## src/rtl/jtag_host_shifter.sv

```systemverilog
// jtag_host_shifter: JTAG initiator that walks an external TAP through
// IR/DR scans and returns the TDO bits captured while in Shift.
module jtag_host_shifter #(
    parameter int MAX_BITS = 32,
    parameter int LEN_W    = 6,
    parameter int TCK_DIV  = 2
) (
    input  logic                clk,
    input  logic                reset,
    input  logic                cmd_valid,
    output logic                cmd_ready,
    input  logic                cmd_tlr,
    input  logic                cmd_ir,
    input  logic [LEN_W-1:0]    cmd_len,
    input  logic [MAX_BITS-1:0] cmd_tdi,
    output logic                rsp_valid,
    input  logic                rsp_ready,
    output logic [MAX_BITS-1:0] rsp_tdo,
    output logic                tck,
    output logic                tms,
    output logic                tdi,
    input  logic                tdo
);
    localparam int BIT_W = (MAX_BITS > 1) ? $clog2(MAX_BITS) : 1;
    localparam int CNT_W = (TCK_DIV > 1) ? $clog2(TCK_DIV) : 1;
    localparam logic [CNT_W-1:0] CNT_LAST = CNT_W'(TCK_DIV - 1);

    typedef enum logic [2:0] {
        S_INIT_TLR, S_IDLE, S_TLR, S_HDR, S_SHIFT, S_TRL, S_RSP
    } state_t;

    state_t              state_q;
    logic [CNT_W-1:0]    cnt_q;
    logic [2:0]          cell_q;
    logic [BIT_W-1:0]    bit_q;
    logic [BIT_W-1:0]    last_q;
    logic                ir_q;
    logic [MAX_BITS-1:0] data_q;
    logic [MAX_BITS-1:0] tdo_q;
    logic                tck_q;
    logic                tms_q;
    logic                tdi_q;
    logic                ready_q;
    logic                valid_q;

    logic [LEN_W-1:0]    len_d;
    logic                in_cell_d;
    logic                rise_d;
    logic                fall_d;
    logic [2:0]          hdr_last_d;

    always_comb begin
        len_d      = (cmd_len > LEN_W'(MAX_BITS)) ? LEN_W'(MAX_BITS) : cmd_len;
        in_cell_d  = state_q inside {S_INIT_TLR, S_TLR, S_HDR, S_SHIFT, S_TRL};
        rise_d     = in_cell_d && (cnt_q == CNT_LAST) && !tck_q;
        fall_d     = in_cell_d && (cnt_q == CNT_LAST) && tck_q;
        hdr_last_d = ir_q ? 3'd3 : 3'd2;
    end

    always_ff @(posedge clk or posedge reset) begin
        if (reset) begin
            state_q <= S_INIT_TLR;
            cnt_q   <= '0;
            cell_q  <= '0;
            bit_q   <= '0;
            last_q  <= '0;
            ir_q    <= 1'b0;
            data_q  <= '0;
            tdo_q   <= '0;
            tck_q   <= 1'b0;
            tms_q   <= 1'b1;
            tdi_q   <= 1'b0;
            ready_q <= 1'b0;
            valid_q <= 1'b0;
        end else begin
            if (in_cell_d)
                cnt_q <= (cnt_q == CNT_LAST) ? '0 : cnt_q + CNT_W'(1);
            if (rise_d) begin
                tck_q <= 1'b1;
                if (state_q == S_SHIFT)
                    tdo_q[bit_q] <= tdo;
            end
            if (fall_d)
                tck_q <= 1'b0;

            // Cell transitions happen on the falling edge: the start of the
            // next cell's low phase is where tms/tdi may change.
            unique case (state_q)
                S_INIT_TLR, S_TLR: if (fall_d) begin
                    tms_q <= (cell_q < 3'd4);
                    if (cell_q == 3'd5) begin
                        cell_q <= '0;
                        if (state_q == S_INIT_TLR) begin
                            state_q <= S_IDLE;
                            ready_q <= 1'b1;
                        end else begin
                            state_q <= S_RSP;
                            valid_q <= 1'b1;
                        end
                    end else begin
                        cell_q <= cell_q + 3'd1;
                    end
                end
                S_IDLE: if (cmd_valid && ready_q) begin
                    ready_q <= 1'b0;
                    ir_q    <= cmd_ir;
                    data_q  <= cmd_tdi;
                    tdo_q   <= '0;
                    cell_q  <= '0;
                    cnt_q   <= '0;
                    bit_q   <= '0;
                    last_q  <= BIT_W'(len_d - LEN_W'(1));
                    tdi_q   <= 1'b0;
                    if (cmd_tlr) begin
                        state_q <= S_TLR;
                        tms_q   <= 1'b1;
                    end else if (len_d == '0) begin
                        state_q <= S_RSP;
                        valid_q <= 1'b1;
                    end else begin
                        state_q <= S_HDR;
                        tms_q   <= 1'b1;
                    end
                end
                S_HDR: if (fall_d) begin
                    if (cell_q == hdr_last_d) begin
                        state_q <= S_SHIFT;
                        cell_q  <= '0;
                        tms_q   <= (last_q == '0);
                        tdi_q   <= data_q[0];
                    end else begin
                        cell_q  <= cell_q + 3'd1;
                        tms_q   <= ir_q && (cell_q == 3'd0);
                    end
                end
                S_SHIFT: if (fall_d) begin
                    if (bit_q == last_q) begin
                        state_q <= S_TRL;
                        tms_q   <= 1'b1;
                        tdi_q   <= 1'b0;
                    end else begin
                        bit_q   <= bit_q + BIT_W'(1);
                        tms_q   <= ((bit_q + BIT_W'(1)) == last_q);
                        tdi_q   <= data_q[1];
                        data_q  <= data_q >> 1;
                    end
                end
                S_TRL: if (fall_d) begin
                    if (cell_q == 3'd1) begin
                        state_q <= S_RSP;
                        cell_q  <= '0;
                        valid_q <= 1'b1;
                    end else begin
                        cell_q  <= cell_q + 3'd1;
                        tms_q   <= 1'b0;
                    end
                end
                S_RSP: if (rsp_ready) begin
                    valid_q <= 1'b0;
                    ready_q <= 1'b1;
                    state_q <= S_IDLE;
                end
                default: ;
            endcase
        end
    end

    assign cmd_ready = ready_q;
    assign rsp_valid = valid_q;
    assign rsp_tdo   = tdo_q;
    assign tck       = tck_q;
    assign tms       = tms_q;
    assign tdi       = tdi_q;

endmodule

```

## config.mk

```make
export PLATFORM = asap7
export DESIGN_NAME = jtag_host_shifter
export DESIGN_NICKNAME = d
export VERILOG_FILES = /design/src/rtl/jtag_host_shifter.sv
export SDC_FILE = /design/constraint.sdc
export NUM_CORES = 1
export LEC_CHECK = 0
export CAP_MARGIN = 0
export CORE_MARGIN = 1
export CORE_UTILIZATION = 50
export CORNER = WC
export DETAILED_ROUTE_END_ITERATION = 8
export DONT_BUFFER_PORTS = 1
export PLACE_DENSITY = 0.68
export SLEW_MARGIN = 0
export SYNTH_ARGS = -nofsm -noshare
export SYNTH_HDL_FRONTEND = slang
export SYNTH_SLANG_ARGS = --single-unit
```

## constraint.sdc

```tcl
# times in ps, capacitances in fF
create_clock -name clk -period 1236 [get_ports clk]
set_clock_uncertainty 5 [all_clocks]
set_input_delay 61.8 -clock clk [delete_from_list [all_inputs] [get_ports clk]]
set_output_delay 61.8 -clock clk [all_outputs]
set_load 1 [all_outputs]
```

==> results of run 1 <==
==> sequential cells by signal, indices dropped and copies added, names as in the netlist <==
name,cells
data_q,32
rsp_tdo,32
bit_q,5
last_q,5
cell_q,3
state_q,3
cmd_ready,1
cnt_q,1
ir_q,1
rsp_valid,1
tck,1
tdi,1
tms,1
==> cell families (layout without fill, tap and decap cells) <==
logic type	count (synthesis)	in the layout	synth area share, %
simple gates	171	171	20.10
compound gates	173	173	24.86
fa+ha+maj	2	2	0.3365
other cells	1	87	0.05609
flops	87	87	42.29
buf+inv	127	123	10.26
xor+xnor	10	10	2.094
==> layer usage <==
layer  vias to the layer above  wire [um]  global-route usage (%)
M6                           0          0                       0
M3                         331        722                   16.59
M7                           -          0                       0
M1                        2016          -                       -
M4                          62        134                   1.999
M2                        3041        541                   20.14
M5                           0         65                   3.536
==> worst min-delay path: stages <==
cell and delay (ps):
OAI21x1 13, AND4x1 45, AOI21x1 14
==> synthesized netlist by cell type, types with 2 or more instances <==
cell type / instances
NOR2x1: 13
AO221x1: 2
AND4x1: 5
OR4x1: 5
OA21x2: 5
XOR2x2: 2
AOI211x1: 2
AND4x2: 3
BUFx2: 56
AND2x4: 2
OR5x1: 2
OA33x2: 2
OR2x2: 6
AND5x1: 5
NAND2x1: 64
BUFx3: 7
OAI21x1: 18
OR3x1: 27
OA211x2: 55
INVx3: 2
XNOR2x1: 2
AND3x1: 30
AO21x1: 40
AO32x1: 4
XNOR2x2: 6
BUFx6f: 3
DFFASRHQNx1: 87
AND2x2: 6
INVx1: 57
MAJx2: 2
AOI21x1: 39
==> through the flow <==
step                hold WS (ps)  std cells  instance area (um^2)  worst slack, ps
floorplan                  71.65        657                 81.75            638.4
global placement           72.40        684                 79.46            542.1
detailed placement         72.29        684                 79.46            533.4
CTS                        1.787        742                 84.36            528.0
global route              0.9575        743                 84.43            505.5
finish                     5.523        743                 84.43            523.6
==> path summary, 6_finish.rpt <==
check / to / slack, ps / cells after the start
max: data_q[31] / 524 / 7
min reg2reg: data_q[10] / 76 / 1
min: last_q[4] / 6 / 3
min in group asynchronous: rsp_tdo[1] / 8 / 2
max in group asynchronous: tms / 971 / 3
max reg2reg: data_q[31] / 524 / 7
==> layout make-up <==
cell class | instances | share of cell area [%]
Tap cell | 90 | 3.108
Clock buffer | 13 | 1.830
Inverter | 60 | 3.246
Timing Repair Buffer | 47 | 4.110
Clock inverter | 3 | 0.3454
Sequential cell | 87 | 39.06
Tie cell | 87 | 4.507
Multi-Input combinational cell | 356 | 43.79
==> power groups by stage <==
stage	registers, mW	clock network (mW)	logic, mW
2_1_floorplan	0.0969	0	0.0897
3_3_place_gp	0.103	0	0.0879
3_5_place_dp	0.103	0	0.0891
4_1_cts	0.102	0.0421	0.0919
5_1_grt	0.103	0.0442	0.0974
6_report	0.102	0.0413	0.0922
==> flow_metrics.tcl, run 1 <==
set metrics [dict create \
    status "finished clean" \
    crit_buf_inv 3 \
    synth_top_area_cell "DFFASRHQNx1" \
    wl_per_cell_um 1.969 \
    multi_input_area_um2 36.97 \
    p_switching_mw 0.09004 \
    ant_nets 0 \
    drt_iter0_markers 197 \
    root_buffer "BUFx4" \
    cp_max_fo 67 \
    dpl.hpwl_um 1015 \
    synth_warnings 1 \
    gp_congestion 0.5498 \
    path_class "reg2reg" \
    fin_nets 693 \
    post-route-min-period_ps 712.4 \
    crit_chain "INVx3 -> OR3x1 -> BUFx5 -> AO21x2 -> AO221x2 -> BUFx2 -> AO21x1" \
    clockPowerShare_pct 17.5 \
    numCtsBuffers 9 \
    grt_pass1_wl_um 2359 \
    setup_violations 0 \
    p_per_area_mw_per_mm2 2789 \
    start_kind "flip-flop" \
    holdCritStartpoint "cmd_len[3]" \
    cp_slowest_cell "DFFASRHQNx1" \
    synth_cells 571 \
    critPathTopFamily "buffers and inverters" \
    regArea_um2 32.98 \
    endpoint_kind "flip-flop" \
    port_buffers 0 \
    grt_usage_pct 8.593 \
    via_per_inst 7.335 \
    dr.pass1.iters 4 \
    synthFlopType "DFFASRHQNx1" \
    grt_max_degree 68 \
    fp.dieH_um 14.49 \
    cts_tree "built" \
    fin_util_pct 55.95 \
    p_int_mw 0.1446 \
    min_path_type "in2reg" \
    cts_hold_buf 42 \
    power_frac_comb_pct 39.2 \
    drt-total-wl_um 1463 \
    final_cell_mix "87 x DFFASRHQNx1, 87 x TIEHIx1, 64 x NAND2x1" \
    drive_gt1_share_pct 24.96 \
    core_area_um2 150.9 \
    vdd_ir_drop_max_mv 0.8680 \
    area_growth_pct 8.264 \
    die_w_um 14.49 \
    synth_top_area_share_pct 42.29 \
    num_rows 45 \
    max_freq_mhz 1404 \
    start_util_pct 51.68 \
    rsz0062_at_grt "false" \
    arrival_ps 775 \
    async_flop_share_pct 100.0 \
    critPathRequiredTime_ps 1299 \
    drc_errors 0 \
    netlist_top_cells_area "DFFASRHQNx1 42%, OA211x2 8.2%, NAND2x1 7.2%" \
    worstMarginPinSlew_ps 257.5 \
    dieArea_um2 209.9 \
    max_slew_margin_pct 19.52 \
    ys_seq_area_share_pct 42.29 \
    syn-cell-area_um2 77.99 \
    finalHoldViolations 0 \
    timing.critical_path.from "state_q[1]" \
    clock_path_buffers 2 \
    fill_cells 793 \
    total_power_mw 0.2354 \
    gr-total-overflow 0 \
    max_cap_violations 0 \
    slew_violations 0 \
    period_share_pct 57.64 \
    first_global_vias 4871 \
    syn_area_per_cell_um2 0.1366 \
    tns_ps 0 \
    ys_seq_elements 87 \
    slowest_delay_ps 176 \
    ioPinCount 82 \
    cts_setup_buffers 0 \
    vias 5450 \
    r2r_start "state_q[1]" \
    synth_cell_types 43 \
    h-tree-depth 3 \
    clk_latency_ps 96 \
    power.leakage_nw 815.5 \
    cts-resized-gates 0 \
    diodes 0 \
    path_clk_slew_ps 39 \
    clkSinkCount 87 \
    switching_share_pct 38.24 \
    seqPwrFrac_pct 43.3 \
]
Note: power is estimated with default switching activity, not from simulation.
==> run 2, diff against run 1 <==
--- a/config.mk
+++ b/config.mk
@@ -11,7 +11,7 @@
 export CORNER = WC
 export DETAILED_ROUTE_END_ITERATION = 8
 export DONT_BUFFER_PORTS = 1
-export PLACE_DENSITY = 0.68
+export PLACE_DENSITY = 0.7
 export SLEW_MARGIN = 0
 export SYNTH_ARGS = -nofsm -noshare
 export SYNTH_HDL_FRONTEND = slang
==> constraint.sdc (replaced) <==
# times in ps, capacitances in fF
create_clock -name clk -period 590 [get_ports clk]
set_clock_uncertainty 5 [all_clocks]
set_input_delay 29.5 -clock clk [delete_from_list [all_inputs] [get_ports clk]]
set_output_delay 29.5 -clock clk [all_outputs]
set_load 1 [all_outputs]
==> flow_metrics.tcl, run 2 (same netlist as run 1, synthesis figures left out) <==
set metrics [dict create \
    start_kind "flip-flop" \
    via_per_inst 7.067 \
    final_cell_mix "106 x BUFx2, 87 x DFFASRHQNx1, 87 x TIEHIx1" \
    drive_gt1_share_pct 31.66 \
    holdWs_ps 2.057 \
    clk_latency_ps 97 \
    endpoint_kind "flip-flop" \
    start_util_pct 51.68 \
    die_w_um 14.49 \
    drt_iter0_markers 217 \
    tns_ps 0 \
    path_class "reg2reg" \
    route.m3.wl_um 794 \
    grt_max_degree 64 \
    rr_endpoint "data_q[31]" \
    first_global_vias 5236 \
    port_buffers 0 \
    r2r_start "last_q[0]" \
    fp.dieH_um 14.49 \
    clkSinkCount 87 \
    min_path_type "in2async" \
    cp_slowest_cell "DFFASRHQNx1" \
    slew_violations 0 \
    wl_m2_um 544 \
    slowest_delay_ps 118 \
    r2r_cells 9 \
    fin_util_pct 59.36 \
    vias 5703 \
    setup_violations 0 \
    cp_common_cell "BUFx2" \
    ant_nets 0 \
    critPathRequiredTime_ps 655 \
    grt_usage_pct 9.108 \
    critPathTopFamily "buffers and inverters" \
    h-tree-depth 3 \
    drc_errors 0 \
    arrival_ps 599 \
    crit_buf_inv 3 \
    wl_m4_um 151 \
    rsz0062_at_grt "false" \
    period_share_pct 90.46 \
    fin_nets 757 \
    ioPinCount 82 \
    finalHoldViolations 0 \
    cts_setup_buffers 0 \
    total_power_mw 0.5063 \
    path_clk_slew_ps 44 \
    fill_cells 776 \
    area_growth_pct 14.86 \
    grt_pass1_wl_um 2502 \
    max_freq_mhz 1874 \
    crit_chain "XNOR2x2 -> AND3x4 -> AO21x2 -> AOI221x1 -> BUFx3 -> AND3x1 -> BUFx2 -> AO21x1 -> BUFx2" \
    r2r_setup_slack_ps 56 \
    num_rows 45 \
    post-route-min-period_ps 533.7 \
    gr-total-overflow 0 \
    dpl.hpwl_um 1055 \
    p_per_area_mw_per_mm2 5652 \
    preCtsSetupSlack_ps 91.56 \
    cts_tree "built" \
    max_cap_violations 0 \
    numCtsBuffers 9 \
    vdd_ir_drop_max_mv 1.901 \
    core_area_um2 150.9 \
    diodes 0 \
    gp_congestion 0.5554 \
    drt-total-wl_um 1551 \
    worst_slack_ps 56.28 \
    mostFrequentLayoutCell "BUFx2" \
    dr.pass1.iters 4 \
    worstMarginPinSlew_ps 167.7 \
    max_slew_margin_pct 47.59 \
    power.leakage_nw 889.9 \
    status "finished clean" \
    clock_path_buffers 2 \
    wl_per_cell_um 1.922 \
    dieArea_um2 209.9 \
    cp_max_fo 38 \
    root_buffer "BUFx4" \
]
run 2: cell types whose count changed in the layout (fill, tap and decap cells not counted), sizes merged:
| cell | delta |
|---|---|
| CKINVDC | +2 |
| BUF | +61 |
| INV | +1 |
run 2: worst max path at each step:
stage	from	end	slack (ps)	cells past startpoint
CTS	last_q[0]	data_q[31]	57	9
floorplan	reset	tms	25	1
global route	state_q[1]	data_q[31]	41	9
global placement	state_q[1]	rsp_valid	99	7
finish	last_q[0]	data_q[31]	56	9
detailed placement	last_q[0]	bit_q[3]	92	7
run 2: final cells by class:
cell class,count,area [um^2],share of cell area [%]
clock buffer,10,1.123,1.253
clock inverter,6,1.021,1.139
inverter,60,2.741,3.060
multi-input combinational,356,36.97,41.28
sequential,87,32.98,36.82
tap,90,2.624,2.930
tie,87,3.805,4.248
timing repair buffer,111,8.311,9.277
run 2: through the flow:
stage | instance area (um^2) | cells
6_report | 89.58 | 807
3_5_place_dp | 80.34 | 695
5_1_grt | 89.58 | 807
3_3_place_gp | 80.34 | 695
4_1_cts | 89.29 | 803
2_1_floorplan | 81.75 | 657
run 2: what timing repair did:
action,CTS,global route
hold buffers,92,4
setup endpoints to repair,0,0
endpoints found under the hold margin,135,4
run 2: report_power, final:
| part | switching [mW] | internal [mW] | leakage (nW) |
|---|---|---|---|
| logic | 0.112 | 0.105 | 659 |
| clock network | 0.0525 | 0.0325 | 29.2 |
| registers | 0.0349 | 0.169 | 202 |
| total | 0.199 | 0.306 | 890 |
run 2: layer usage:
metal / vias up / part of all wire [%] / track usage (%)
M1: 2144 / - / -
M6: 0 / 0 / 0
M2: 3176 / 35 / 20.34
M5: 0 / 3.9 / 3.065
M7: - / 0 / 0
M3: 318 / 51 / 18.58
M4: 65 / 9.7 / 2.546
run 2: worst reg2reg max path, delay by kind of cell, from the launching register on:
family	cells	stage delay (ps)
AO/OA/AOI/OAI	3	89
XOR/XNOR	1	69
buffers and inverters	3	124
flip-flops	1	118
AND/OR/NAND/NOR	2	102
==> run 3, diff against run 2 <==
--- a/config.mk
+++ b/config.mk
@@ -11,7 +11,7 @@
 export CORNER = WC
 export DETAILED_ROUTE_END_ITERATION = 8
 export DONT_BUFFER_PORTS = 1
-export PLACE_DENSITY = 0.7
+export PLACE_DENSITY = 0.68
 export SLEW_MARGIN = 0
 export SYNTH_ARGS = -nofsm -noshare
 export SYNTH_HDL_FRONTEND = slang
==> constraint.sdc (replaced) <==
# times in ps, capacitances in fF
create_clock -name clk -period 510 [get_ports clk]
set_clock_uncertainty 5 [all_clocks]
set_input_delay 25.5 -clock clk [delete_from_list [all_inputs] [get_ports clk]]
set_output_delay 25.5 -clock clk [all_outputs]
set_load 1 [all_outputs]
==> flow_metrics.tcl, run 3 (same netlist as run 1, synthesis figures left out) <==
set metrics [dict create \
    fp.dieH_um 14.49 \
    grt_pass1_wl_um 2495 \
    start_util_pct 51.68 \
    min_delay_path_depth 5 \
    final_area_um2 90.85 \
    via_per_inst 7.059 \
    clkSinkCount 87 \
    drc_errors 0 \
    holdWs_ps 4.144 \
    area_growth_pct 16.49 \
    num_rows 45 \
    core_area_um2 150.9 \
    r2r_cells 9 \
    post-route-min-period_ps 492.6 \
    cts_tree "built" \
    path_class "reg2reg" \
    dp.cells 699 \
    final_cells 824 \
    period_share_pct 96.60 \
    mostFrequentLayoutCell "BUFx2" \
    root_buffer "BUFx4" \
    first_global_vias 5349 \
    power_frac_comb_pct 44.0 \
    clock_path_buffers 2 \
    crit_chain "INVx3 -> OR3x1 -> AO21x2 -> AOI221x1 -> BUFx10 -> AND3x1 -> BUFx2 -> AO21x1 -> BUFx2" \
    max_freq_mhz 2030 \
    fill_cells 811 \
    rr_endpoint "data_q[31]" \
    dr.pass1.iters 4 \
    arrival_ps 560 \
    setup_violations 0 \
    route.m3.wl_um 796 \
    worstMarginPinSlew_ps 159.2 \
    cp_max_fo 38 \
    port_buffers 0 \
    worst_slack_ps 17.37 \
    placed_area_um2 80.85 \
    grt_max_degree 65 \
    wl_per_cell_um 1.879 \
    p_per_area_mw_per_mm2 6594 \
    tns_ps 0 \
    min_path_type "in2reg" \
    drt_iter0_markers 245 \
    p_switching_mw 0.2264 \
    slew_violations 0 \
    crit_buf_inv 4 \
    seqPwrFrac_pct 39.0 \
    die_w_um 14.49 \
    finalHoldViolations 0 \
    r2r_start "state_q[1]" \
    diodes 0 \
    multi_input_area_um2 36.99 \
    grt_usage_pct 9.012 \
    drive_gt1_share_pct 33.38 \
    endpoint_kind "flip-flop" \
    gr-total-overflow 0 \
    gp_congestion 0.5511 \
    holdCritStartpoint "cmd_tdi[17]" \
    numCtsBuffers 9 \
    start_kind "flip-flop" \
    vias 5817 \
    ant_nets 0 \
    max_slew_margin_pct 50.24 \
    p_int_mw 0.3718 \
    r2r_setup_slack_ps 17 \
    wl_m4_um 143 \
    path_clk_slew_ps 40 \
    critPathTopFamily "buffers and inverters" \
    cp_common_cell "BUFx2" \
    drt-total-wl_um 1548 \
    fin_nets 774 \
    status "finished clean" \
    slowest_delay_ps 117 \
    critPathRequiredTime_ps 578 \
    clk_latency_ps 96 \
    max_cap_violations 0 \
    wl_m2_um 549 \
    switching_share_pct 37.79 \
    preCtsSetupSlack_ps 36.48 \
    rsz0062_at_grt "false" \
    h-tree-depth 3 \
    vdd_ir_drop_max_mv 2.520 \
    hold_end "data_q[17]" \
    regArea_um2 32.98 \
    clockPowerShare_pct 17.0 \
    dieArea_um2 209.9 \
    dpl.hpwl_um 1075 \
    power.leakage_nw 931.5 \
    ioPinCount 82 \
    final_cell_mix "123 x BUFx2, 87 x DFFASRHQNx1, 87 x TIEHIx1" \
    cp_slowest_cell "DFFASRHQNx1" \
]
## run 3: metrics by stage
step	utilization, %	power (mW)
3_3_place_gp	53.57	0.4698
3_5_place_dp	53.57	0.4731
2_1_floorplan	-	0.4505
4_1_cts	59.34	0.5939
6_report	60.20	0.5991
5_1_grt	60.20	0.6221
## run 3: cell type report
| cell class | count | share of cell area, % |
|---|---|---|
| Inverter | 60 | 3.017 |
| Clock buffer | 13 | 1.733 |
| Multi-Input combinational cell | 356 | 40.72 |
| Tie cell | 87 | 4.189 |
| Clock inverter | 3 | 0.3049 |
| Sequential cell | 87 | 36.30 |
| Timing Repair Buffer | 128 | 10.85 |
| Tap cell | 90 | 2.889 |
## run 3: worst register-to-register path, stage delays in order, from the launching register on
cell	delay (ps)
DFFASRHQNx1	117
INVx3	33
OR3x1	65
AO21x2	51
AOI221x1	29
BUFx10	51
AND3x1	46
BUFx2	27
AO21x1	20
BUFx2	26
## run 3: worst max-delay path by stage
| stage | from | end | slack [ps] | cells after the start |
|---|---|---|---|---|
| after CTS | state_q[1] | data_q[7] | 6 | 8 |
| after detailed placement | state_q[1] | rsp_tdo[5] | 36 | 5 |
| after global placement | last_q[4] | bit_q[3] | 43 | 7 |
| after global routing | state_q[1] | data_q[31] | 1 | 9 |
| after floorplan | state_q[0] | data_q[0] | 33 | 8 |
| final | state_q[1] | data_q[31] | 17 | 9 |
## run 3: power groups by stage
stage	clock network, mW	logic, mW	registers (mW)
global route	0.108	0.278	0.237
global placement	0	0.233	0.237
floorplan	0	0.216	0.234
detailed placement	0	0.235	0.238
CTS	0.103	0.257	0.234
finish	0.102	0.264	0.233
## run 3: timing repair
item,4_1_cts,5_1_grt
setup buffers,0,6
hold buffers,93,10
setup endpoints to repair,0,3
endpoints found under the hold margin,119,9
## run 3: layer usage
layer	share of wire [%]	up-vias	GRT usage, %
M6	0	0	0
M3	51	356	18.80
M5	3.8	0	2.927
M4	9.2	57	2.622
M2	35	3226	19.62
M7	0	-	0
M1	-	2178	-
